**src/rtl/async_fifo_rd_drain.sv**
```systemverilog
// ---------------------------------------------------------------------------
// async_fifo_rd_drain
//
// Read-side consumer for the asynchronous FIFO. Lives entirely in the read
// clock domain. It strobes r_en whenever the FIFO has data and there is
// room downstream, captures data_out the cycle after each strobe, and
// re-presents the words on a valid/ready stream through a 2-entry skid
// buffer, so a stalled consumer never loses a word and a flowing one sees
// one word per cycle.
//
// An enable/flush FSM stops new reads when enable drops while still
// delivering every word that is already buffered or in flight.
//
// Optional feature: define ASYNC_FIFO_RD_CNT_EN to build the delivered-word
// counter behind rd_count. Without it rd_count is tied to zero and the
// counter is not built; the port list is the same either way.
//
// Parameters:
//   WIDTH    data word width (must match the FIFO)
//   CNT_W    width of the delivered-word counter
//
// Ports:
//   r_clk     read-domain clock, all logic on posedge
//   r_rst     asynchronous active-low reset
//   enable    1 = drain the FIFO, 0 = stop issuing reads and flush
//   empty     FIFO empty flag, synchronous to r_clk
//   r_en      FIFO read strobe (combinational from state, empty, m_ready)
//   data_out  FIFO read data, valid the cycle after r_en was sampled
//   m_valid   downstream word valid (registered)
//   m_data    downstream word, head of the skid buffer (registered)
//   m_ready   downstream accept
//   busy      1 while the FSM is not IDLE (registered)
//   rd_count  words accepted downstream, wraps at 2^CNT_W
// ---------------------------------------------------------------------------
module async_fifo_rd_drain #(
  parameter int WIDTH = 8,
  parameter int CNT_W = 16
) (
  input  logic             r_clk,
  input  logic             r_rst,
  input  logic             enable,
  input  logic             empty,
  output logic             r_en,
  input  logic [WIDTH-1:0] data_out,
  output logic             m_valid,
  output logic [WIDTH-1:0] m_data,
  input  logic             m_ready,
  output logic             busy,
  output logic [CNT_W-1:0] rd_count
);

  typedef enum logic [1:0] {
    IDLE   = 2'd0,
    ACTIVE = 2'd1,
    FLUSH  = 2'd2
  } state_t;

  state_t           state;
  state_t           state_nxt;

  // Skid buffer: head is what the consumer sees (m_data), tail holds the
  // second word when the consumer stalls.
  logic [1:0]       buf_cnt;
  logic [1:0]       buf_cnt_nxt;
  logic [WIDTH-1:0] head_nxt;
  logic [WIDTH-1:0] tail;
  logic [WIDTH-1:0] tail_nxt;

  // pend: a read was issued last cycle, so data_out carries a word now.
  logic             pend;
  logic             pop;
  logic             cap;
  logic [2:0]       occ;

  // Occupancy the buffer will have once this cycle's capture and pop have
  // settled. A new read is only safe when that stays below two, because
  // the word it fetches lands one cycle later with no way to refuse it.
  function automatic logic [2:0] occupancy(input logic [1:0] cnt,
                                           input logic       in_flight,
                                           input logic       leaving);
    occupancy = {1'b0, cnt} + {2'b00, in_flight} - {2'b00, leaving};
  endfunction

  always_comb begin
    pop = m_valid & m_ready;
    cap = pend;
    occ = occupancy(buf_cnt, pend, pop);
  end

  // -------------------------------------------------------------------------
  // Control: enable/flush FSM and read strobe
  // -------------------------------------------------------------------------
  always_comb begin
    state_nxt = state;
    r_en      = 1'b0;
    case (state)
      IDLE: begin
        if (enable) begin
          state_nxt = ACTIVE;
        end
      end
      ACTIVE: begin
        // empty is used as-is each cycle so r_en tracks it without lag.
        r_en = !empty && (occ < 3'd2);
        if (!enable) begin
          state_nxt = FLUSH;
        end
      end
      FLUSH: begin
        // No new reads; stay until the in-flight word and buffer drain,
        // unless the consumer is re-enabled first.
        if (enable) begin
          state_nxt = ACTIVE;
        end else if ((buf_cnt == 2'd0) && !pend) begin
          state_nxt = IDLE;
        end
      end
      default: begin
        state_nxt = IDLE;
      end
    endcase
  end

  // -------------------------------------------------------------------------
  // Skid buffer next state. Capture appends behind existing words and pop
  // removes the head, so FIFO order is preserved in every combination.
  // -------------------------------------------------------------------------
  always_comb begin
    buf_cnt_nxt = buf_cnt;
    head_nxt    = m_data;
    tail_nxt    = tail;
    case ({cap, pop})
      2'b10: begin
        if (buf_cnt == 2'd0) begin
          head_nxt = data_out;
        end else begin
          tail_nxt = data_out;
        end
        buf_cnt_nxt = buf_cnt + 2'd1;
      end
      2'b01: begin
        head_nxt    = tail;
        buf_cnt_nxt = buf_cnt - 2'd1;
      end
      2'b11: begin
        // One in, one out: count unchanged, queue shifts forward.
        if (buf_cnt == 2'd1) begin
          head_nxt = data_out;
        end else begin
          head_nxt = tail;
          tail_nxt = data_out;
        end
      end
      default: begin
      end
    endcase
  end

  // -------------------------------------------------------------------------
  // Registered stage: state, in-flight flag, buffer head and outputs
  // -------------------------------------------------------------------------
  always_ff @(posedge r_clk or negedge r_rst) begin
    if (!r_rst) begin
      state   <= IDLE;
      pend    <= 1'b0;
      buf_cnt <= 2'd0;
      m_valid <= 1'b0;
      m_data  <= '0;
      busy    <= 1'b0;
    end else begin
      state   <= state_nxt;
      // Clearing pend on reset drops any word the FIFO still returns.
      pend    <= r_en;
      buf_cnt <= buf_cnt_nxt;
      m_valid <= (buf_cnt_nxt != 2'd0);
      m_data  <= head_nxt;
      busy    <= (state_nxt != IDLE);
    end
  end

  // Second skid slot is only meaningful while buf_cnt == 2, so it needs no
  // reset value.
  always_ff @(posedge r_clk) begin
    tail <= tail_nxt;
  end

  // -------------------------------------------------------------------------
  // Delivered-word counter
  // -------------------------------------------------------------------------
`ifdef ASYNC_FIFO_RD_CNT_EN
  logic [CNT_W-1:0] cnt_q;

  // Free-running wrap; holds through FLUSH/IDLE, cleared only by reset.
  always_ff @(posedge r_clk or negedge r_rst) begin
    if (!r_rst) begin
      cnt_q <= '0;
    end else if (pop) begin
      cnt_q <= cnt_q + CNT_W'(1);
    end
  end

  assign rd_count = cnt_q;
`else
  assign rd_count = '0;
`endif

endmodule

```
**config.mk**
```make
export PLATFORM = asap7
export DESIGN_NAME = async_fifo_rd_drain
export DESIGN_NICKNAME = d
export VERILOG_FILES = /design/src/rtl/async_fifo_rd_drain.sv
export SDC_FILE = /design/constraint.sdc
export NUM_CORES = 1
export LEC_CHECK = 0
export BUFFER_PORTS_ARGS = -buffer_cell BUFx4_ASAP7_75t_R
export CAP_MARGIN = 20
export CORE_MARGIN = 1.2
export CORE_UTILIZATION = 30
export CORNER = TC
export CTS_BUF_LIST = BUFx16f_ASAP7_75t_R
export CTS_CLUSTER_SIZE = 14
export DETAILED_ROUTE_END_ITERATION = 10
export GPL_ROUTABILITY_DRIVEN = 0
export PLACE_DENSITY_LB_ADDON = 0.1
export RECOVER_POWER = 100
export SYNTH_ARGS = -nofsm -noshare
export SYNTH_HDL_FRONTEND = slang
export SYNTH_SLANG_ARGS = --single-unit
```
**constraint.sdc**
```tcl
# times in ps, capacitances in fF
create_clock -name r_clk -period 265 [get_ports r_clk]
set_input_delay 26.5 -clock r_clk [delete_from_list [all_inputs] [get_ports r_clk]]
set_output_delay 26.5 -clock r_clk [all_outputs]
set_load 10 [all_outputs]
```
==> Word-level counts from Yosys, hierarchy flattened <==
Index checks and enable logic that the tools add are counted.
{ "word_totals": {"reg_bits": 23, "output_inout_bits": 27} }
{ "op_classes": {"order_cmp": 1, "reduce_logical": 12, "add_sub_neg": 4, "mux": 13, "n_bitwise": 1, "n_eq_ne": 9} }
{ "ops": {"columns": ["cell", "count"], "rows": [
  ["$mux W8", 4],
  ["$pmux W8 S3", 1],
  ["$pmux W8 S2", 1],
  ["$mux W2", 4],
  ["$eq A2 B1 Y1 const B", 3],
  ["$eq A2 B2 Y1 const B", 3],
  ["$ne A2 B2 Y1 const B", 3],
  ["$pmux W2 S3", 1],
  ["$reduce_bool A2 Y1", 3],
  ["$logic_not A2 Y1", 2],
  ["$pmux W2 S2", 1],
  ["$add A2 B1 Y3", 1],
  ["$lt A3 B2 Y1 const B", 1],
  ["$reduce_and A3 Y1", 1],
  ["$reduce_bool A3 Y1", 1],
  ["$sub A3 B1 Y3", 1],
  ["$add A2 B1 Y2 const B", 1],
  ["$logic_and A1 B1 Y1", 2],
  ["$logic_not A1 Y1", 2],
  ["$reduce_and A2 Y1", 1],
  ["$sub A2 B1 Y2 const B", 1],
  ["$and A1 B1 Y1", 1],
  ["$mux W1", 1]
]} }

==> Longest topological paths before layout <==
Gate-level depths: netlist (run 1).
{ "depth": {"ltp_word": 6, "mapped_depth": 6, "depth_no_buf": 4} }

==> Worst setup path after synthesis (run 1) <==
No wires, ideal clock.
{ "synth_timing": {"kind": "register to register", "start": "register pend (netlist: cap)", "end": "register pend (netlist: cap)", "required_ps": 227.5, "stages_incl_launch_ff": 5, "t_arrival_ps": 217.9, "synth_period_minus_slack_ps": 255.4, "setup_time_ps": 37.5, "path_slack_ps": 9.6, "path_cell_list": "DFFASRHQNx1 > BUFx6f > BUFx2 > AO21x1 > AND4x1"} }
{ "synth_via": {"elab_chain_len": 5} }
{ "synth_lines": {"columns": ["element", "line_no", "text"], "rows": [
  ["start: declaration", "70", "logic pend;"],
  ["start signal: assignment", "173", "pend <= r_en;"],
  ["$add A2 B1 Y3", "81", "occupancy = {1'b0, cnt} + {2'b00, in_flight} - {2'b00, leaving};"],
  ["$sub A3 B1 Y3", "81", null],
  ["$lt A3 B2 Y1", "104", "r_en = !empty && (occ < 3'd2);"],
  ["$logic_and A1 B1 Y1", "104", null],
  ["$mux W1", "96", "case (state)"],
  ["named net r_en", "43", "output logic r_en,"]
]} }
The timed path passes the listed nets, and every way through them passes these cells.
A chain may end at the register's enable or synchronous reset.

==> Worst setup path after layout (run 1) <==
{ "layout_timing": {"start": "register buf_cnt[0]", "end": "register tail[5]"} }
{ "layout_via": {"elab_chain_len": 3} }
{ "layout_lines": {"columns": ["element", "line_no", "text"], "rows": [
  ["start: declaration", "63", "logic [1:0] buf_cnt;"],
  ["start signal: assignment", "174", "buf_cnt <= buf_cnt_nxt;"],
  ["$eq A2 B1 Y1 or $logic_not A2 Y1 (tied branches)", "147, 134", null],
  ["$ne A2 B2 Y1 (no source line)", null, null],
  ["$reduce_and A3 Y1 (no source line) *", null, null],
  ["end signal: assignment", "184", "tail <= tail_nxt;"],
  ["end: declaration", "66", "logic [WIDTH-1:0] tail;"]
]} }
Mark *: on every way between the ends. The rest lies on a longest branch, timed or not.

==> run summary, run 1 <==
The share of the Yosys chip area taken by registers is 0.412. For this run, asynchronously set or reset flops after synthesis account for 0.652. The number of remaining DRC errors is 0. In this run the clock root is driven by a BUFx16f.

Dividing the final minimum period by the clock period gives 0.966. The number of buffers added by the clock tree synthesis step came out at 3. Setup repair after global routing left no endpoint under its margin. The number of nets in the final layout came out at 201.

The clock sink count is 23. The slew at the pin closest to its max-slew limit is 75.7 ps. The count of endpoints failing hold in the final timing report came to 0. For this run, the number of Yosys warnings is 1.

After routing the design area is 24.1 µm². The final wirelength came out at 361 µm. The flip-flop and latch area came out at 8.02 µm². The clock latency on the worst-skew pair came out at 37 ps. For the final database, setup skew stands at 2.15 ps. The required time at the worst-slack endpoint came out at 297 ps. The path class of the tightest hold or removal check is in2reg. The die covers 109 µm².

The synthesis-stage register bit count came out at 23. The area of the multi-input gates came out at 7.92 µm². In this run the number of H-tree levels came out at 1. By area the synthesized netlist is led by DFFASRHQNx1, DFFHQNx1, OA21x2. STA classifies the critical path endpoint as a flip-flop.

DFFASRHQNx1 takes more of the synthesized area than any other cell. The I/O pin total is 40. The wire length of the first global-routing pass came out at 589 µm.

The post-synthesis cell area is 19.5 µm². The max-capacitance violation count is 0. The run finished with clean final reports. The number of DRC markers in iteration 0 is 21.

Across the VDD grid, the largest voltage drop is 4.04 mV. The most common flop cell mapped by yosys is DFFASRHQNx1. The number of buffers inserted by port buffering is 23. TritonCTS built the clock tree. The half-perimeter wire length after placement came out at 289 µm. In the global route stage, overall resource usage came out at 0.0417.

The standby leakage power is 16.6 nW. The upper clock frequency limit came out at 3910 MHz. Summed over all layers, the global routing overflow is 0. The mean instance size in the synthesized netlist is 0.137 µm². Summed over all failing endpoints, the final setup total negative slack is 0 ps.

The final count of pins violating max slew is 0. The area overhead of the layout relative to synthesis is 24.1%. Across all layers, the routed design uses 1290 vias. The maximum clock insertion buffer count is 2. The vertical extent of the die is 10.5 µm.

The count of standard-cell rows is 29. The number of iterations in the first detailed-routing pass came out at 2. The number of endpoints failing setup at the final stage is 0.

In this run the tightest slew margin relative to its limit is 0.763. In the layout the commonest cells are INVx1, OA21x2, TIELOx1. The number of distinct standard cells referenced by the synthesized netlist is 35. The leading cell type in the layout, fill and taps excluded is INVx1. Wire segments on M3 add up to 176 µm in the final route.

After detailed routing, the average wire length per cell comes to 1.47 µm. The sum of M4 wire segment lengths after detailed routing came out at 17 µm. For the worst setup path, the data arrival time is 288 ps. The setup path with the least slack is of type reg2reg. The die width is 10.5 µm. The startpoint kind of the worst setup timing path is a flip-flop.

For this block, wires on M2 add up to 138 µm. The via count of the first global-routing pass came out at 1227. The synthesized instance count came out at 142. The minimum period implied by the final worst setup slack came out at 256 ps.

The share of cells above drive strength 1 is 0.385. The filler cell count is 323. The total cell area at the placement stage is 22.8 µm². The post-detailed-route count of antenna-violating nets came out at 0. The maximum fanout along the worst path is 9. The fraction of synthesized cell area taken by the top area cell type is 0.292.

The total area inside the core boundary comes to 62.6 µm². The via density per instance is 5.27. The clock edge transition at the registers on the reported setup and hold paths is 11 ps. Entering global routing, the biggest net connects 17 pins. The initial core utilization is 0.311. Power spread over the standard cell area amounts to 27700 nW/µm². The number of antenna diodes in the final layout is 0.
-- synth_stat cells, drive strengths merged (2+ instances only) --
cell / n
NOR2: 2
DFFASRHQN: 15
AND4: 3
INV: 24
AOI22: 7
AOI21: 2
AO21: 2
BUF: 23
XNOR2: 3
NAND2: 12
OA21: 18
OR4: 10
DFFHQN: 8
-- final timing paths --
| path | start | endpoint | slack (ps) | cells past startpoint |
|---|---|---|---|---|
| setup / recovery | buf_cnt[0]$_DFF_PN0_ | tail[5]$_DFFE_PP_ | 9 | 6 |
| hold / removal | enable | state[1]$_DFF_PN0_ | 6 | 2 |
| setup reg to reg | buf_cnt[0]$_DFF_PN0_ | tail[5]$_DFFE_PP_ | 9 | 6 |
| hold reg to reg | m_data[2]$_DFFE_PN0P_ | m_data[2]$_DFFE_PN0P_ | 57 | 1 |
| max in group asynchronous | r_rst | m_data[4]$_DFFE_PN0P_ | 236 | 2 |
| min in group asynchronous | r_rst | cap$_DFF_PN0_ | 13 | 2 |
-- repair_timing --
item                                    CTS  global route
setup buffers                             4             3
endpoints found under the setup margin    1             9
resized for setup                         0             2
hold buffers                              1             0
hold endpoints to repair                 15             0
-- report_power, final --
part | leakage, nW | switching (mW) | internal, mW
Clock | 1.59 | 0.0388 | 0.0794
Sequential | 4.51 | 0.0331 | 0.176
Combinational | 10.5 | 0.207 | 0.134
-- logic make-up (layout without fill, tap and decap cells) --
family | after synthesis | count (layout) | share of synthesized area
AOI/OAI and AO/OA | 34 | 34 | 0.207
xor gates and xnor gates | 3 | 3 | 0.0247
buffers and inverters | 47 | 63 | 0.174
DFF | 23 | 23 | 0.412
other | 2 | 31 | 0.00450
and+or+nand+nor | 33 | 33 | 0.178
-- layer usage --
metal / GRT usage / share of wire
M7: 0 / 0
M6: 0 / 0
M5: 0.0227 / 0.078
M4: 0.0113 / 0.047
M3: 0.0845 / 0.49
M2: 0.0849 / 0.38
-- worst max-delay path, stage by stage (launching register included) --
cell         delay, ps
DFFASRHQNx1         73
BUFx2               30
BUFx3               18
NAND2x1             14
AOI21x1             42
NOR3x2              39
OA21x2              33
-- sequential cells by signal, indices dropped and copies added (netlist names) --
name,cells
busy,1
tail,8
buf_cnt,2
cap,1
m_valid,1
state,2
m_data,8
-- stage by stage --
| stage | util | power (mW) | cells | hold WS (ps) | worst slack [ps] |
|---|---|---|---|---|---|
| 6_report | 0.386 | 0.668 | 245 | 5.92 | 9.01 |
| 5_1_grt | 0.386 | 0.692 | 245 | 4.86 | 2.13 |
| 4_1_cts | 0.388 | 0.682 | 242 | 5.58 | 1.40 |
| 3_5_place_dp | 0.365 | 0.550 | 233 | 34.9 | 11.7 |
| 3_3_place_gp | 0.365 | 0.549 | 233 | 34.6 | 14.5 |
| 2_1_floorplan | - | 0.512 | 171 | 5.34 | 9.65 |
-- area by class of cell --
cell class	instances	share of cell area
clock buffer	3	0.0399
clock inverter	1	0.00242
inverter	24	0.0453
multi-input combinational	70	0.328
sequential	23	0.332
tap	58	0.0701
tie	31	0.0562
timing repair buffer	35	0.126
Note: power is estimated with default switching activity, not from simulation.
==> inputs of run 2 (changes only) <==
- GPL_TIMING_DRIVEN: not set -> 0
- PLACE_DENSITY: not set -> 0.54
- PLACE_DENSITY_LB_ADDON: 0.1 -> not set
==> run summary, run 2 (synthesis results as in run 1) <==
The largest net degree at the start of global routing is 16 (-1). STA classifies the critical path endpoint as a primary output. Leaving out fill and tap cells, the most frequent cells in the layout are BUFx2, INVx1, OA21x2. The number of vias after detailed routing came out at 1338 (+3.7%).

The slew at the pin closest to its max-slew limit is 69.7 ps (-6.02 ps). By instance count, the cell type seen most on the critical path is BUFx6f. The half-perimeter wire length after placement is 274 µm (-5.2%).

The final count of pins violating max slew is 0 (unchanged). The count of standard-cell rows is 29 (unchanged). The period utilization is 0.968 (+0.00228).

The count of endpoints failing hold in the final timing report is 0 (unchanged). The initial core utilization was 0.311 (unchanged). The largest clock skew in the final design came out at 1.72 ps (-0.425 ps).

The total cell area at the placement stage was 24.8 µm² (+8.5%). The clock edge transition at the registers on the reported setup and hold paths came to 11 ps (about the same). The critical path goes through BUFx6f, BUFx4f, AO21x1, AND4x1, BUFx6f. The number of antenna diodes came out at 0 (unchanged). The routed length on M3 came out at 151 µm (-14%). The required time at the worst-slack endpoint came to 239 ps (-59 ps). The standby leakage power is 19.5 nW (+17%).

The wire length of the first global-routing pass came out at 564 µm (-4.2%). The maximum level of the CTS H-tree came out at 1 (unchanged). The number of nets in the final layout is 217 (+8.0%). The setup path with the least slack is of type reg2out. The I/O pin total came to 40 (unchanged). The filler cell count is 336 (+4.0%). The vertical extent of the die is 10.5 µm (unchanged). The worst relative slew slack came to 0.782 (+0.0188). The total routing resource utilization after global routing is 0.0398 (-0.00192). The residual overflow from global routing is 0 (unchanged).

The number of buffers added by the clock tree synthesis step is 3 (unchanged). The via density per instance is 5.13 (-2.6%). The total core area is 62.6 µm² (unchanged). The power density relative to cell area came out at 26500 nW/µm² (-4.5%).

The maximum clock insertion buffer count came out at 2 (unchanged). The clock latency on the worst-skew pair came out at 37 ps (about the same). The worst stage delay on the critical path is 62 ps (-11 ps). The worst path arrival time was 230 ps (-58 ps).

The startpoint kind of the worst setup timing path is a flip-flop. The number of iterations in the first detailed-routing pass came to 2 (unchanged). The average detailed-routed wire length per instance was 1.36 µm (-7.4%).

The maximum ir drop on the vdd rail was 4.66 mV (+15%). The die area was 109 µm² (unchanged). The min-delay analysis places its worst path in the category in2reg.

The largest registers in the layout are m_data x8, tail x8. The highest routing layer actually used is M5. The area overhead of the layout relative to synthesis came out at 31.0%. The leading cell type in the layout, fill and taps excluded is BUFx2. Setup repair after global routing left no endpoint under its margin. The share of cells above drive strength 1 is 0.419 (+0.0337). The core utilization of the finished layout is 0.407 (+0.0214). The number of endpoints failing setup at the final stage is 0 (unchanged). The sum of M4 wire segment lengths after detailed routing came to 21 µm (+24%).

The clock sink count came out at 23 (unchanged). The final wirelength came out at 356 µm (-1.4%). The number of remaining DRC errors is 0 (unchanged). The number of DRC markers in iteration 0 came to 8 (-62%). The final setup TNS was 0 ps (unchanged). The number of buffers inserted by port buffering was 23 (unchanged). The M2 layer wirelength in the final routing came out at 156 µm (+13%). The final non-filler cell area was 25.5 µm² (+5.6%). The post-layout worst setup margin is 8.41 ps (-0.603 ps). The flow ran to the end, and the final reports show no timing, DRC or antenna violations. The max-capacitance violation count was 0 (unchanged). The upper clock frequency limit came to 3900 MHz (-0.23%). The post-detailed-route count of antenna-violating nets came to 0 (unchanged). TritonCTS built the clock tree. The minimum period implied by the final worst setup slack is 257 ps (+0.603 ps). The maximum fanout along the worst path came out at 10 (+1). The buffer type at the clock tree root is BUFx16f. The worst-case hold slack is 6.70 ps (+0.774 ps). The die width came out at 10.5 µm (unchanged). Among all stages on the critical path, the largest delay is contributed by DFFASRHQNx1.

The minimum setup slack after placement came out at 10.7 ps (-0.972 ps). The via count of the first global-routing pass is 1185 (-3.4%).
-- run 2: cell types whose count changed in the layout (fill, tap and decap cells not counted), sizes merged --
cell	delta
BUF	+16
-- run 2: worst paths after layout --
path                                        from  slack, ps  depth (start not counted)                    end
hold / removal                            enable          7                          2     state[1]$_DFF_PN0_
min in group asynchronous                  r_rst         12                          2          cap$_DFF_PN0_
setup / recovery                   cap$_DFF_PN0_          8                          5                   r_en
max in group asynchronous                  r_rst        235                          2  m_data[4]$_DFFE_PN0P_
setup reg to reg            buf_cnt[0]$_DFF_PN0_         10                          6  m_data[5]$_DFFE_PN0P_
hold reg to reg            m_data[7]$_DFFE_PN0P_         57                          1  m_data[7]$_DFFE_PN0P_
-- run 2: what timing repair did --
item / CTS / global route
setup buffers: 3 / 1
gates cloned: 0 / 0
hold buffers: 1 / 0
endpoints found under the hold margin: 15 / 0
resized for setup: 4 / 0
setup endpoints to repair: 1 / 1
-- run 2: final cells by class --
cell class                      instances  area, µm²  area share
Buffer                                 23       2.07      0.0813
Clock buffer                            3      0.962      0.0378
Clock inverter                          1     0.0583     0.00229
Inverter                               24       1.08      0.0424
Multi-Input combinational cell         70       7.77       0.305
Sequential cell                        23       8.02       0.315
Tap cell                               58       1.69      0.0664
Tie cell                               31       1.36      0.0532
Timing Repair Buffer                   28       2.46      0.0967
-- run 2: critical path: cells and delay by family (launching register included) --
family | cells | cell delay [ps]
AO/OA/AOI/OAI | 1 | 20
flip-flops | 1 | 62
buffers and inverters | 3 | 73
AND/OR/NAND/NOR | 1 | 36
-- run 2: routing by layer --
metal | vias up | track usage
M7 | - | 0
M6 | 0 | 0
M5 | 0 | 0.0246
M4 | 24 | 0.0128
M3 | 63 | 0.0667
M2 | 707 | 0.0929
M1 | 544 | -
-- run 2: report_power, final --
part / internal, mW / switching, mW / total [mW]
Sequential: 0.176 / 0.0288 / 0.205
Clock: 0.0795 / 0.0389 / 0.118
Combinational: 0.141 / 0.211 / 0.351
Total: 0.396 / 0.278 / 0.674
-- run 2: stage by stage --
step	total power, mW	instances
floorplan	0.512	171
global placement	0.577	252
detailed placement	0.577	252
CTS	0.701	260
global route	0.697	261
finish	0.674	261
==> inputs of run 3 (changes only) <==
- MAX_ROUTING_LAYER: not set -> M5
==> run summary, run 3 (synthesis results as in run 1) <==
The number of nets in the final layout came out at 217 (unchanged). The number of cells on the worst reg-to-reg path is 6 (unchanged). The most numerous cell type found on the critical path is BUFx6f.

In the layout the commonest cells are BUFx2, INVx1, OA21x2. The part of the power in combinational logic is 0.521 (about the same). The total placed cells including tap cells came out at 252 (unchanged). The count of endpoints failing hold in the final timing report came out at 0 (unchanged). STA classifies the critical path startpoint as a flip-flop.

The half-perimeter wire length after placement came out at 274 µm (unchanged). The post-detailed-route count of antenna-violating nets is 0 (unchanged). The number of endpoints failing setup at the final stage is 0 (unchanged). The number of vias after detailed routing was 1312 (-1.9%). The routed length on M3 came out at 151 µm (unchanged). The largest net degree at the start of global routing is 16 (unchanged). The cell depth of the worst min-delay path is 2 (unchanged). The final non-filler cell area came out at 25.5 µm² (unchanged). The power density relative to cell area was 26500 nW/µm² (about the same). Traced cell by cell, the critical path runs through BUFx6f, BUFx4f, AO21x1, AND4x1, BUFx6f.

The worst-case hold slack was 6.51 ps (-0.191 ps). The share of cells above drive strength 1 is 0.419 (unchanged). The launch instance of the worst min-delay path is enable. The max-capacitance violation count came out at 0 (unchanged). The number of buffers inserted by port buffering is 23 (unchanged). The number of DRC markers in iteration 0 is 14 (+6).

The highest routing layer actually used is M5. The maximum level of the CTS H-tree is 1 (unchanged). Setup repair after global routing left no endpoint under its margin. The area overhead of the layout relative to synthesis came to 31.0% (unchanged). The minimum setup slack after placement is 10.7 ps (-0.0605 ps). The core utilization of the finished layout came to 0.407 (unchanged). The I/O pin total is 40 (unchanged).

The residual overflow from global routing came out at 0 (unchanged). The upper clock frequency limit is 3900 MHz (about the same). The maximum fanout along the worst path came out at 10 (unchanged).

The internal power is 0.396 mW (about the same). The clock latency on the worst-skew pair came to 37 ps (about the same). The post-layout worst setup margin is 8.45 ps (+0.0455 ps). The total cell area at the placement stage is 24.8 µm² (unchanged).

The total power draw is 0.674 mW (about the same). The standby leakage power came out at 19.5 nW (unchanged). The via count of the first global-routing pass was 1183 (-0.17%). The endpoint identified for the worst register-to-register timing path is m_data[5]$_DFFE_PN0P_. The average detailed-routed wire length per instance came out at 1.36 µm (unchanged). The minimum period implied by the final worst setup slack came out at 257 ps (-0.0455 ps).

The total core area is 62.6 µm² (unchanged). The path with the worst hold slack has its endpoint at state[1]$_DFF_PN0_. The largest registers in the layout are m_data x8, tail x8. The initial core utilization came out at 0.311 (unchanged). The clock group share of total power came out at 0.176 (about the same).

The number of antenna diodes is 0 (unchanged). The net switching share of the total power came to 0.413 (about the same). The sum of M4 wire segment lengths after detailed routing came out at 15 µm (-29%).

In this run the worst hold path is classified as in2reg. The required time at the worst-slack endpoint came out at 239 ps (about the same). The worst path arrival time is 230 ps (about the same). The vertical extent of the die came to 10.5 µm (unchanged). Leaving out fill and tap cells, the most frequent cell in the layout is BUFx2.

The proportion of power drawn by flip-flops and latches is 0.304 (about the same). The clock edge transition at the registers on the reported setup and hold paths came out at 11 ps (about the same). The switching power came to 0.278 mW (about the same). The via density per instance came out at 5.03 (-1.9%). The M2 layer wirelength in the final routing came out at 164 µm (+5.1%). The reg2reg setup slack came out at 10 ps (about the same). The number of buffers added by the clock tree synthesis step came out at 3 (unchanged). The run finished with clean final reports. The buffer type at the clock tree root is BUFx16f.

The largest clock skew in the final design came out at 1.79 ps (+0.0680 ps). The worst register-to-register path begins at buf_cnt[0]$_DFF_PN0_. The die area came out at 109 µm² (unchanged). The count of standard-cell rows is 29 (unchanged). The slew at the pin closest to its max-slew limit is 70.0 ps (+0.300 ps). The period utilization is 0.968 (about the same). The cell with the largest stage delay on the worst path is DFFASRHQNx1. The final setup TNS is 0 ps (unchanged). The clock sink count came out at 23 (unchanged). The final count of pins violating max slew is 0 (unchanged).

The worst relative slew slack is 0.781 (-0.000936). The maximum ir drop on the vdd rail is 4.65 mV (-0.27%). TritonCTS built the clock tree. The worst stage delay on the critical path is 62 ps (about the same).

The die width came out at 10.5 µm (unchanged). The wire length of the first global-routing pass came to 566 µm (+0.35%). The critical path is of the reg2out type. STA classifies the critical path endpoint as a primary output. The maximum clock insertion buffer count came out at 2 (unchanged).

The total routing resource utilization after global routing was 0.0516 (+0.0118). The number of iterations in the first detailed-routing pass is 2 (unchanged). The final wirelength is 356 µm (unchanged). The non-filler instance count after layout is 261 (unchanged). The number of remaining DRC errors came to 0 (unchanged).
-- run 3: cell counts in the layout (fill, tap and decap cells not counted) --
No cell type changed its count.
-- run 3: power by group through the flow --
stage,Clock [mW],Combinational [mW],Sequential (mW)
after floorplan,0,0.307,0.205
after global placement,0,0.369,0.208
after detailed placement,0,0.368,0.209
after CTS,0.120,0.375,0.206
after global routing,0.123,0.366,0.207
final,0.118,0.351,0.205
-- run 3: worst max path at each step --
stage	from	endpoint	slack, ps	depth (start not counted)
floorplan	cap$_DFF_PN0_	cap$_DFF_PN0_	10	4
global placement	cap$_DFF_PN0_	r_en	11	5
detailed placement	cap$_DFF_PN0_	r_en	11	5
CTS	m_valid$_DFF_PN0_	r_en	3	5
global route	buf_cnt[0]$_DFF_PN0_	m_data[5]$_DFFE_PN0P_	2	6
finish	cap$_DFF_PN0_	r_en	8	5
-- run 3: critical path, delay by kind of cell, from the launching register on --
family                 cells  cell delay (ps)
DFF                        1               62
AOI/OAI and AO/OA          1               20
buffers and inverters      3               73
and+or+nand+nor            1               36
-- run 3: cell type report --
class	count	area, µm²
plain buffers	23	2.07
clock buffers	3	0.962
clock inverters	1	0.0583
fillers	336	37.1
inverters	24	1.08
multi-input cells	70	7.77
flip-flops and latches	23	8.02
well taps	58	1.69
tie cells	31	1.36
repair buffers	28	2.46
-- run 3: per-layer routing --
metal,GRT usage,vias up
M2,0.0959,684
M5,0.0231,0
M1,-,544
M3,0.0681,60
M6,-,0
M7,-,-
M4,0.00877,24
-- run 3: what timing repair did --
item | 4_1_cts | 5_1_grt
setup buffers | 3 | 1
hold buffers | 1 | 0
endpoints found under the setup margin | 1 | 1
resized for setup | 4 | 0
endpoints found under the hold margin | 15 | 0
